$ cat config.mk
export PLATFORM = ihp-sg13g2
export DESIGN_NAME = sub_sequencer
export DESIGN_NICKNAME = d
export VERILOG_FILES = /design/src/rtl/sub_sequencer.sv
export SDC_FILE = /design/constraint.sdc
export NUM_CORES = 1
export LEC_CHECK = 0
export BUFFER_PORTS_ARGS = -buffer_cell sg13g2_buf_2
export CAP_MARGIN = 20
export CORE_MARGIN = 20
export CORE_UTILIZATION = 40
export CTS_CLUSTER_DIAMETER = 150
export DETAILED_ROUTE_END_ITERATION = 8
export PLACE_DENSITY = 0.64
export REMOVE_ABC_BUFFERS = 1
export SLEW_MARGIN = 20
export SYNTH_ARGS = -nofsm -noshare
export SYNTH_HDL_FRONTEND = slang
export SYNTH_SLANG_ARGS = --single-unit
$ cat constraint.sdc
create_clock -name clk -period 2.76 [get_ports clk]
set_input_delay 0.552 -clock clk [delete_from_list [all_inputs] [get_ports clk]]
set_output_delay 0.552 -clock clk [all_outputs]
set_load 0.1 [all_outputs]
$ cat src/rtl/sub_sequencer.sv
// Two-requester subtractor sharing one bit-serial full-subtractor cell, round-robin arbitrated.
// Optional signed-overflow output enabled by defining SUB_SEQUENCER_OVF_EN.
module sub_sequencer #(
   parameter int WIDTH = 4
) (
   input  logic             clk,
   input  logic             rst_n,
   input  logic [1:0]       req,
   input  logic [WIDTH-1:0] a0,
   input  logic [WIDTH-1:0] b0,
   input  logic [WIDTH-1:0] a1,
   input  logic [WIDTH-1:0] b1,
   output logic             busy,
   output logic             done,
   output logic             done_id,
   output logic [WIDTH-1:0] diff,
   output logic             borrow
`ifdef SUB_SEQUENCER_OVF_EN
   ,
   output logic             ovf
`endif
);

   localparam int CW = $clog2(WIDTH) + 1;

   typedef enum logic [1:0] {IDLE, RUN, DONE} state_t;

   state_t           state_q;
   logic [WIDTH-1:0] a_q, b_q, res_q, diff_q;
   logic [CW-1:0]    cnt_q;
   logic             bin_q, id_q, last_q;
   logic             busy_q, done_q, done_id_q, borrow_q;
`ifdef SUB_SEQUENCER_OVF_EN
   logic             ovf_q;
`endif

   logic sub_d, bout_d, gnt_d, last_bit_d;

   // Shared cell always works on bit 0 of the shifting operand registers.
   assign sub_d      = a_q[0] ^ b_q[0] ^ bin_q;
   assign bout_d     = (~a_q[0] & b_q[0]) | (~(a_q[0] ^ b_q[0]) & bin_q);
   // Requester 1 wins when alone, or on a tie when requester 0 was served last.
   assign gnt_d      = req[1] & (~req[0] | ~last_q);
   assign last_bit_d = (cnt_q == CW'(WIDTH - 1));

   always_ff @(posedge clk or negedge rst_n) begin
      if (!rst_n) begin
         state_q   <= IDLE;
         a_q       <= '0;
         b_q       <= '0;
         res_q     <= '0;
         cnt_q     <= '0;
         bin_q     <= 1'b0;
         id_q      <= 1'b0;
         last_q    <= 1'b1;
         busy_q    <= 1'b0;
         done_q    <= 1'b0;
         done_id_q <= 1'b0;
         diff_q    <= '0;
         borrow_q  <= 1'b0;
`ifdef SUB_SEQUENCER_OVF_EN
         ovf_q     <= 1'b0;
`endif
      end else begin
         case (state_q)
            IDLE: begin
               done_q <= 1'b0;
               if (|req) begin
                  state_q <= RUN;
                  busy_q  <= 1'b1;
                  a_q     <= gnt_d ? a1 : a0;
                  b_q     <= gnt_d ? b1 : b0;
                  id_q    <= gnt_d;
                  last_q  <= gnt_d;
                  cnt_q   <= '0;
                  bin_q   <= 1'b0;
               end
            end
            RUN: begin
               a_q   <= a_q >> 1;
               b_q   <= b_q >> 1;
               res_q <= {sub_d, res_q[WIDTH-1:1]};
               bin_q <= bout_d;
               cnt_q <= cnt_q + 1'b1;
               if (last_bit_d) begin
                  // a_q[0]/b_q[0] hold the operand MSBs on this final bit.
                  state_q   <= DONE;
                  done_q    <= 1'b1;
                  diff_q    <= {sub_d, res_q[WIDTH-1:1]};
                  borrow_q  <= bout_d;
                  done_id_q <= id_q;
`ifdef SUB_SEQUENCER_OVF_EN
                  ovf_q     <= (a_q[0] != b_q[0]) & (sub_d != a_q[0]);
`endif
               end
            end
            DONE: begin
               state_q <= IDLE;
               busy_q  <= 1'b0;
               done_q  <= 1'b0;
            end
            default: begin
               state_q <= IDLE;
               busy_q  <= 1'b0;
               done_q  <= 1'b0;
            end
         endcase
      end
   end

   assign busy    = busy_q;
   assign done    = done_q;
   assign done_id = done_id_q;
   assign diff    = diff_q;
   assign borrow  = borrow_q;
`ifdef SUB_SEQUENCER_OVF_EN
   assign ovf     = ovf_q;
`endif

endmodule

Word-level counts from Yosys, hierarchy flattened:

Cells that the tools add are included.

* flip-flop bits (word level): 28
* bits of input ports: 20
* ROM bits: 0
* bits in writable memories: 0
* logic and storage cells: 55
* output and inout port bits: 8
* bits in latches: 0
* memories: 0

* $mul: 0
* add/sub/neg operators: 1
* eq/ne operators: 4
* reduce and logical (&&, ||, !) cells: 8
* shift-type cells: 0
* order comparisons: 0
* bitwise logic cells: 12
* multiplexer cells: 17
* div/mod/pow operators: 0

Operator list (count)
* $mux W4: 4
* $pmux W4 S2: 2
* $reduce_and A2 Y1: 5
* $pmux W3 S2: 1
* $not A1 Y1: 5
* $mux W1: 4
* $mux W2: 2
* $ne A2 B2 Y1 const B: 2
* $pmux W1 S2: 2
* $pmux W2 S2: 1
* $add A3 B1 Y3 const B: 1
* $and A1 B1 Y1: 3
* $eq A3 B2 Y1 const B: 1
* $mux W3: 1
* $eq A2 B1 Y1 const B: 1
* $logic_not A2 Y1: 1
* $or A1 B1 Y1: 2
* $reduce_bool A2 Y1: 1
* $reduce_or A2 Y1: 1
* $xor A1 B1 Y1: 2

Depth between registers and ports, before layout:

Gate-level depths: netlist (run 1).

* word-level depth: 6
* depth in mapped cells: 7
* mapped depth without buffers: 4

Worst setup path after synthesis (run 1):

No wires, ideal clock.

* kind: input -> register
* start: input port req[1]
* end: register cnt_q[1]
* library setup time: 0.127 ns
* path slack: 1.484 ns
* stages: 7
* path buffers: 3
* arrival: 1.149 ns
* cells stage by stage: buf_2 > nor3_1 > or2_1 > buf_1 > buf_2 > o21ai_1 > o21ai_1

* word-level cells in the longest chain between the ends: 3

Ends and longest elaborated chain
* from (decl): RTL line 8 `input logic [1:0] req,`
* $reduce_or A2 Y1: RTL line 68 `if (|req) begin`
* $ne A2 B2 Y1 (no line)
* $reduce_and A2 Y1 (no line)
* to (signal assigned): RTL line 84 `cnt_q <= cnt_q + 1'b1;`
* to (decl): RTL line 30 `logic [CW-1:0] cnt_q;`

No other way between the ends.
A chain may end at the register's enable or synchronous reset.

Worst setup path after layout (run 1):

* start: input port req[0]
* end: register a_q[3]

* word-level cells in the longest chain between the ends: 6

Ends and longest elaborated chain
* $not A1 Y1: RTL line 43 `assign gnt_d = req[1] & (~req[0] | ~last_q);`
* $or A1 B1 Y1: RTL line 43
* $and A1 B1 Y1: RTL line 43
* $mux W4: RTL line 71 `a_q <= gnt_d ? a1 : a0;`
* $mux W4: RTL line 68
* $pmux W4 S2: RTL line 65 `case (state_q)`
* to (signal assigned): RTL line 71
* to (signal assigned): RTL line 80 `a_q <= a_q >> 1;`
* to (decl): RTL line 29 `logic [WIDTH-1:0] a_q, b_q, res_q, diff_q;`

Parallel ways exist; a longest one is shown, timed or not. The select of a mux whose other input is x is not followed.

==> flow_summary.json, run 1 <==
{
  "tap_cells": 0,
  "finalCriticalPeriod_ns": 1.21,
  "cp_max_fo": 8,
  "dpl.hpwl_um": 3040,
  "die_w_um": 116,
  "cts_resized": 0,
  "pwr-share-clk_pct": 9.3,
  "gp_congestion": 0.564,
  "clock_latency_ns": 0.19,
  "max_freq_ghz": 0.826,
  "synth_compound_area_share_pct": 12.1,
  "yosys.area_share.simple_pct": 15.1,
  "core-area_sq_mm": 0.00541,
  "cp.arrival_ns": 1.29,
  "grt_start_max_net_pins": 9,
  "maxSlewHeadroom_pct": 87.1,
  "io_buffers": 27,
  "diodes": 0,
  "nets": 173,
  "setup_viol": 0,
  "critPathLaunchType": "input pin",
  "design_area_sq_mm": 0.00260,
  "hold_violations": 0,
  "ys_seq_area_share_pct": 57.6,
  "combPwrFrac_pct": 35.6,
  "fill_cells": 329,
  "fin_setup_tns_ns": 0,
  "seqPwrFrac_pct": 55.1,
  "drc": 0,
  "synth_cell_types": 23,
  "grt_pass1_vias": 1011,
  "antenna_left": 0,
  "synth_warnings": 1,
  "num_vias": 911,
  "cp-end-kind": "register",
  "cts_tree": "done",
  "place_area_sq_mm": 0.00252,
  "p_per_area_mw_per_mm2": 604,
  "grt_antenna_before_repair": 0,
  "drive_above_1_share_pct": 23.7,
  "synth.avg_cell_area_sq_um": 19.8,
  "syn_area_sq_mm": 0.00230,
  "area_delta_synth_final_pct": 13.2,
  "crit_required_ns": 2.84,
  "cts_setup_buffers": 0,
  "die_area_sq_mm": 0.0134,
  "rows": 19,
  "htreeDepth": 2,
  "worstMarginPinSlew_ns": 0.324,
  "drt_iter0_markers": 42,
  "ir_drop_mv": 3.79,
  "yosys.area_share.xor_xnor_pct": 1.26,
  "rsz0062_at_grt": "no",
  "status": "finished, final reports clean",
  "drv_slew": 0,
  "worstHoldPathCells": 1,
  "synthMuxAreaShare_pct": 8.70,
  "routedWlPerCell_um": 25.5,
  "finalCritPeriodShare_pct": 43.9,
  "clk_pin_slew_ns": 0.05,
  "p_sw_mw": 0.506,
  "internal_power_mw": 1.06,
  "criticalPathCategory": "input pin to register",
  "cts_buffer_depth": 2,
  "firstDrtPassIters": 4,
  "root_buffer": "buf_4",
  "gr-usage-all-layers_pct": 4.17,
  "viasPerCell": 5.99,
  "cts.sinks": 27,
  "ctsHoldBuffers": 0,
  "r2r_setup_slack_ns": 1.71,
  "cts_buffers": 5,
  "syn_inst": 116,
  "synth_comb_area_leader": "simple AND/OR/NAND/NOR gates",
  "dieHeight_um": 116,
  "maxCapViolCount": 0,
  "p_leak_nw": 186,
  "swShare_pct": 32.3,
  "wl_metal4_um": 15,
  "hp-class": "register to register",
  "dr_wl_metal3_um": 1980,
  "reg2reg_depth": 4,
  "grt_pass1_wl_um": 6180,
  "drv_fanout": 0,
  "fin_worst_skew_ns": 0.00154,
  "ys_ff_latch": 27,
  "ios": 28,
  "grt_overflow_total": 0,
  "start_util_pct": 42.4,
  "routed_wl_um": 3880,
  "wirelength_metal2_um": 1890
}
==> stage by stage <==
step | instances | worst slack (ns) | hold WS, ns | utilization, % | total power, mW
4_1_cts | 152 | 1.55 | 0.309 | 48.0 | 1.58
2_1_floorplan | 112 | 1.55 | 0.267 | - | 1.30
6_report | 152 | 1.55 | 0.306 | 48.0 | 1.57
3_5_place_dp | 146 | 1.34 | 0.293 | 46.6 | 1.44
3_3_place_gp | 146 | 1.37 | 0.289 | 46.6 | 1.42
5_1_grt | 152 | 1.49 | 0.319 | 48.0 | 1.65
==> logic make-up after synthesis <==
| family | Yosys count |
|---|---|
| buffers and inverters | 13 |
| flip-flops | 27 |
| AND/OR/NAND/NOR | 39 |
| AO/OA/AOI/OAI | 24 |
| XOR/XNOR | 2 |
| multiplexers | 11 |
==> cell type report <==
| cell class | instances | area [sq um] | area share [%] |
|---|---|---|---|
| Clock inverter | 1 | 5.44 | 0.209 |
| Sequential cell | 27 | 1320 | 50.9 |
| Inverter | 9 | 49.0 | 1.89 |
| Clock buffer | 5 | 72.6 | 2.79 |
| Multi-Input combinational cell | 76 | 853 | 32.8 |
| Timing Repair Buffer | 34 | 296 | 11.4 |
==> layer usage <==
metal	up-vias	GRT usage [%]	share of wire (%)
Metal1	501	-	-
Metal3	2	7.29	51
Metal5	-	0	0
Metal4	0	0	0.39
Metal2	408	9.65	49
==> power by group through the flow <==
| stage | Combinational [mW] | Sequential [mW] | Clock, mW |
|---|---|---|---|
| 2_1_floorplan | 0.266 | 1.03 | 0 |
| 6_report | 0.558 | 0.864 | 0.147 |
| 5_1_grt | 0.604 | 0.882 | 0.163 |
| 4_1_cts | 0.564 | 0.867 | 0.151 |
| 3_5_place_dp | 0.562 | 0.874 | 0 |
| 3_3_place_gp | 0.552 | 0.867 | 0 |
==> critical path: stages <==
cell and delay (ns):
buf_2 0.07, nand2b_1 0.20, nand2_2 0.16, mux2_1 0.19, a21o_1 0.12
==> state kept, by name, summed over array words and instances, names as in the netlist <==
| signal | flops |
|---|---|
| borrow | 1 |
| bin_q | 1 |
| res_q | 3 |
| a_q | 4 |
| last_q | 1 |
| done | 1 |
| id_q | 1 |
| done_id | 1 |
| cnt_q | 3 |
| state_q | 2 |
| busy | 1 |
| b_q | 4 |
| diff | 4 |
==> synth_stat cells <==
library cell / count / area [sq um]
dfrbpq_1: 27 / 1320
mux2_1: 11 / 200
and2_1: 9 / 81.6
inv_1: 9 / 49.0
a22oi_1: 7 / 75.9
nor2_1: 7 / 50.8
nor3_1: 7 / 63.5
a221oi_1: 6 / 87.1
nand2_1: 6 / 43.5
o21ai_1: 6 / 54.4
a21o_1: 4 / 50.8
buf_2: 2 / 18.1
nand2b_1: 2 / 18.1
nor2b_1: 2 / 18.1
or2_1: 2 / 18.1
xnor2_1: 2 / 29.0
a21oi_1: 1 / 9.07
buf_1: 1 / 7.26
buf_16: 1 / 45.4
nand2_2: 1 / 10.9
nand2b_2: 1 / 14.5
nor2_2: 1 / 10.9
nor3_2: 1 / 16.3
==> cell usage in the layout, fill, tap and decap left out, drive strengths merged <==
master and instances:
buf 39, dfrbpq 27, mux2 11, inv 10, and2 9, nor2 8
nor3 8, a22oi 7, nand2 7, o21ai 6, a221oi 6, a21o 4
nand2b 3, or2 2, nor2b 2, xnor2 2, a21oi 1
==> final timing paths <==
check	start	to
setup / recovery	req[0]	a_q[3]
hold / removal	last_q	last_q
setup reg to reg	state_q[0]	b_q[1]
hold reg to reg	last_q	last_q
max in group asynchronous	rst_n	borrow
min in group asynchronous	rst_n	a_q[2]
No activity file was read; power rests on OpenSTA's default activity.
==> inputs of run 2 (changes only) <==
- ABC_AREA: unset -> 1
- clock period: 2.76 -> 1.17 ns (I/O delays scaled with it)
==> flow_summary.json, run 2 <==
{
  "status": "finished, final reports clean",
  "crit_required_ns": 1.25,
  "ios": 28,
  "maxSlewHeadroom_pct": 91.1,
  "dpl.hpwl_um": 3270,
  "p_leak_nw": 190,
  "synth_warnings": 1,
  "grt_overflow_total": 0,
  "htreeDepth": 2,
  "hp-class": "input pin to register",
  "r2r_setup_slack_ns": 0.22,
  "antenna_left": 0,
  "root_buffer": "buf_4",
  "syn_area_sq_mm": 0.00244,
  "grt_antenna_before_repair": 0,
  "synthTopCellsByCount": "34 x nand2_1, 27 x dfrbpq_1, 20 x inv_1, 17 x nand3_1, 11 x a21oi_1",
  "fin_util_pct": 49.9,
  "grt_start_max_net_pins": 9,
  "rows": 19,
  "critPathLaunchType": "register",
  "drv_slew": 0,
  "maxCapViolCount": 0,
  "ir_drop_mv": 9.34,
  "area_delta_synth_final_pct": 14.0,
  "rsz0062_at_grt": "no",
  "mostFrequentLayoutCell": "nand2_1",
  "whs_ns": 0.237,
  "cp.arrival_ns": 1.03,
  "routed_wl_um": 4000,
  "most-common-layout-cells": "34 x nand2_1, 29 x buf_2, 27 x dfrbpq_1",
  "cts_resized": 0,
  "place_ws_ns": 0.155,
  "cp_cell_sequence": "nand3_1, nor2_2, buf_8, inv_1, nand2_1, nand2_1",
  "finalCritPeriodShare_pct": 81.2,
  "nets": 219,
  "diodes": 0,
  "final_cells": 198,
  "cp_max_fo": 8,
  "drive_above_1_share_pct": 23.7,
  "r2r-start": "cnt_q[0]",
  "num_vias": 1095,
  "cp_top_family": "simple AND/OR/NAND/NOR gates",
  "ys_seq_area_share_pct": 54.1,
  "gp_congestion": 0.583,
  "grt_pass1_wl_um": 6420,
  "viasPerCell": 5.53,
  "worst_path_largest_cell_delay_ns": 0.24,
  "tap_cells": 0,
  "max_freq_ghz": 1.05,
  "cp_slowest_cell": "dfrbpq_1",
  "synth_area_leaders": "dfrbpq_1 54%, nand2_1 10%, nand3_1 6.3%, inv_1 4.5%, a21oi_1 4.1%",
  "firstDrtPassIters": 4,
  "routedWlPerCell_um": 20.2,
  "cts_buffer_depth": 2,
  "drc": 0,
  "dp_cells": 192,
  "setup_viol": 0,
  "criticalPathCategory": "register to register",
  "design_area_sq_mm": 0.00279,
  "drt_iter0_markers": 48,
  "worstHoldPathCells": 3,
  "whs_endpoint": "id_q",
  "cts.sinks": 27,
  "drv_fanout": 0,
  "die_area_sq_mm": 0.0140,
  "cp-end-kind": "register",
  "fin_worst_skew_ns": 0.00218,
  "cts_tree": "done",
  "synth.avg_cell_area_sq_um": 15.5,
  "cts_setup_buffers": 0,
  "synth_top_area_share_pct": 54.1,
  "clk_pin_slew_ns": 0.05,
  "p_total_mw": 3.56,
  "hp-start": "req[1]",
  "hold_violations": 0,
  "yosysMostFrequentCell": "nand2_1",
  "p_per_area_mw_per_mm2": 1280,
  "die_w_um": 118,
  "syn_inst": 158,
  "dieHeight_um": 118,
  "synth_top_cell_by_area": "dfrbpq_1",
  "place_area_sq_mm": 0.00271,
  "finalCriticalPeriod_ns": 0.950,
  "clock_latency_ns": 0.19,
  "worstMarginPinSlew_ns": 0.224,
  "ctsHoldBuffers": 0,
  "r2r-end": "diff[3]",
  "start_util_pct": 43.8,
  "ys_ff_latch": 27,
  "cpMostUsedCell": "nand2_1",
  "io_buffers": 27,
  "synth_cell_types": 18,
  "fin_setup_tns_ns": 0,
  "core-area_sq_mm": 0.00558,
  "reg2reg_depth": 6,
  "gr-usage-all-layers_pct": 4.11,
  "setup_ws_ns": 0.220,
  "cts_buffers": 5,
  "grt_pass1_vias": 1153,
  "crit_buf_inv": 2,
  "synth-main-ff-cell": "dfrbpq_1"
}
==> run 2: cell types whose count changed after synthesis, sizes merged, moves of 5 or more <==
cell    change
a21oi      +10
a221oi      -6
a22oi       -7
and2        -9
inv        +13
mux2       -11
nand2      +34
nand2b      +5
nand3      +17
nor2b       +5
nor3        -8
==> run 2: routing by layer <==
metal   routed length, um  GRT usage (%)
Metal2               1880           9.11
Metal3               2010           7.34
Metal4                115          0.205
Metal5                  0              0
==> run 2: cell families (layout without fill, tap and decap cells) <==
kind of cell	Yosys count	in the layout	share of synthesized area [%]
buffers and inverters	27	67	8.69
xor gates and xnor gates	1	1	0.594
AOI/OAI and AO/OA	21	21	7.94
DFF	27	27	54.1
and+or+nand+nor	82	82	28.7
==> run 2: layout make-up <==
class | instances | area [sq um]
fill | 322 | 2800
sequential | 27 | 1320
multi-input combinational | 104 | 909
timing repair buffer | 39 | 352
inverter | 22 | 123
clock buffer | 5 | 72.6
clock inverter | 1 | 5.44
==> run 2: tightest hold or removal path: cells and delay by family <==
kind | cells | cell delay (ns)
and+or+nand+nor | 1 | 0.04
AOI/OAI and AO/OA | 1 | 0.05
buffers and inverters | 1 | 0.07
==> run 2: report_power, final <==
part	total (mW)	internal (mW)	switching [mW]
combinational	1.27	0.397	0.871
sequential	1.96	1.81	0.149
clock	0.332	0.160	0.172
==> run 2: how the worst max path moves through the flow <==
stage,start,endpoint,depth (start not counted)
finish,cnt_q[0],diff[3],6
global route,cnt_q[0],diff[3],6
CTS,cnt_q[0],diff[3],6
detailed placement,req[1],a_q[2],7
global placement,req[1],b_q[1],7
floorplan,state_q[0],borrow,7
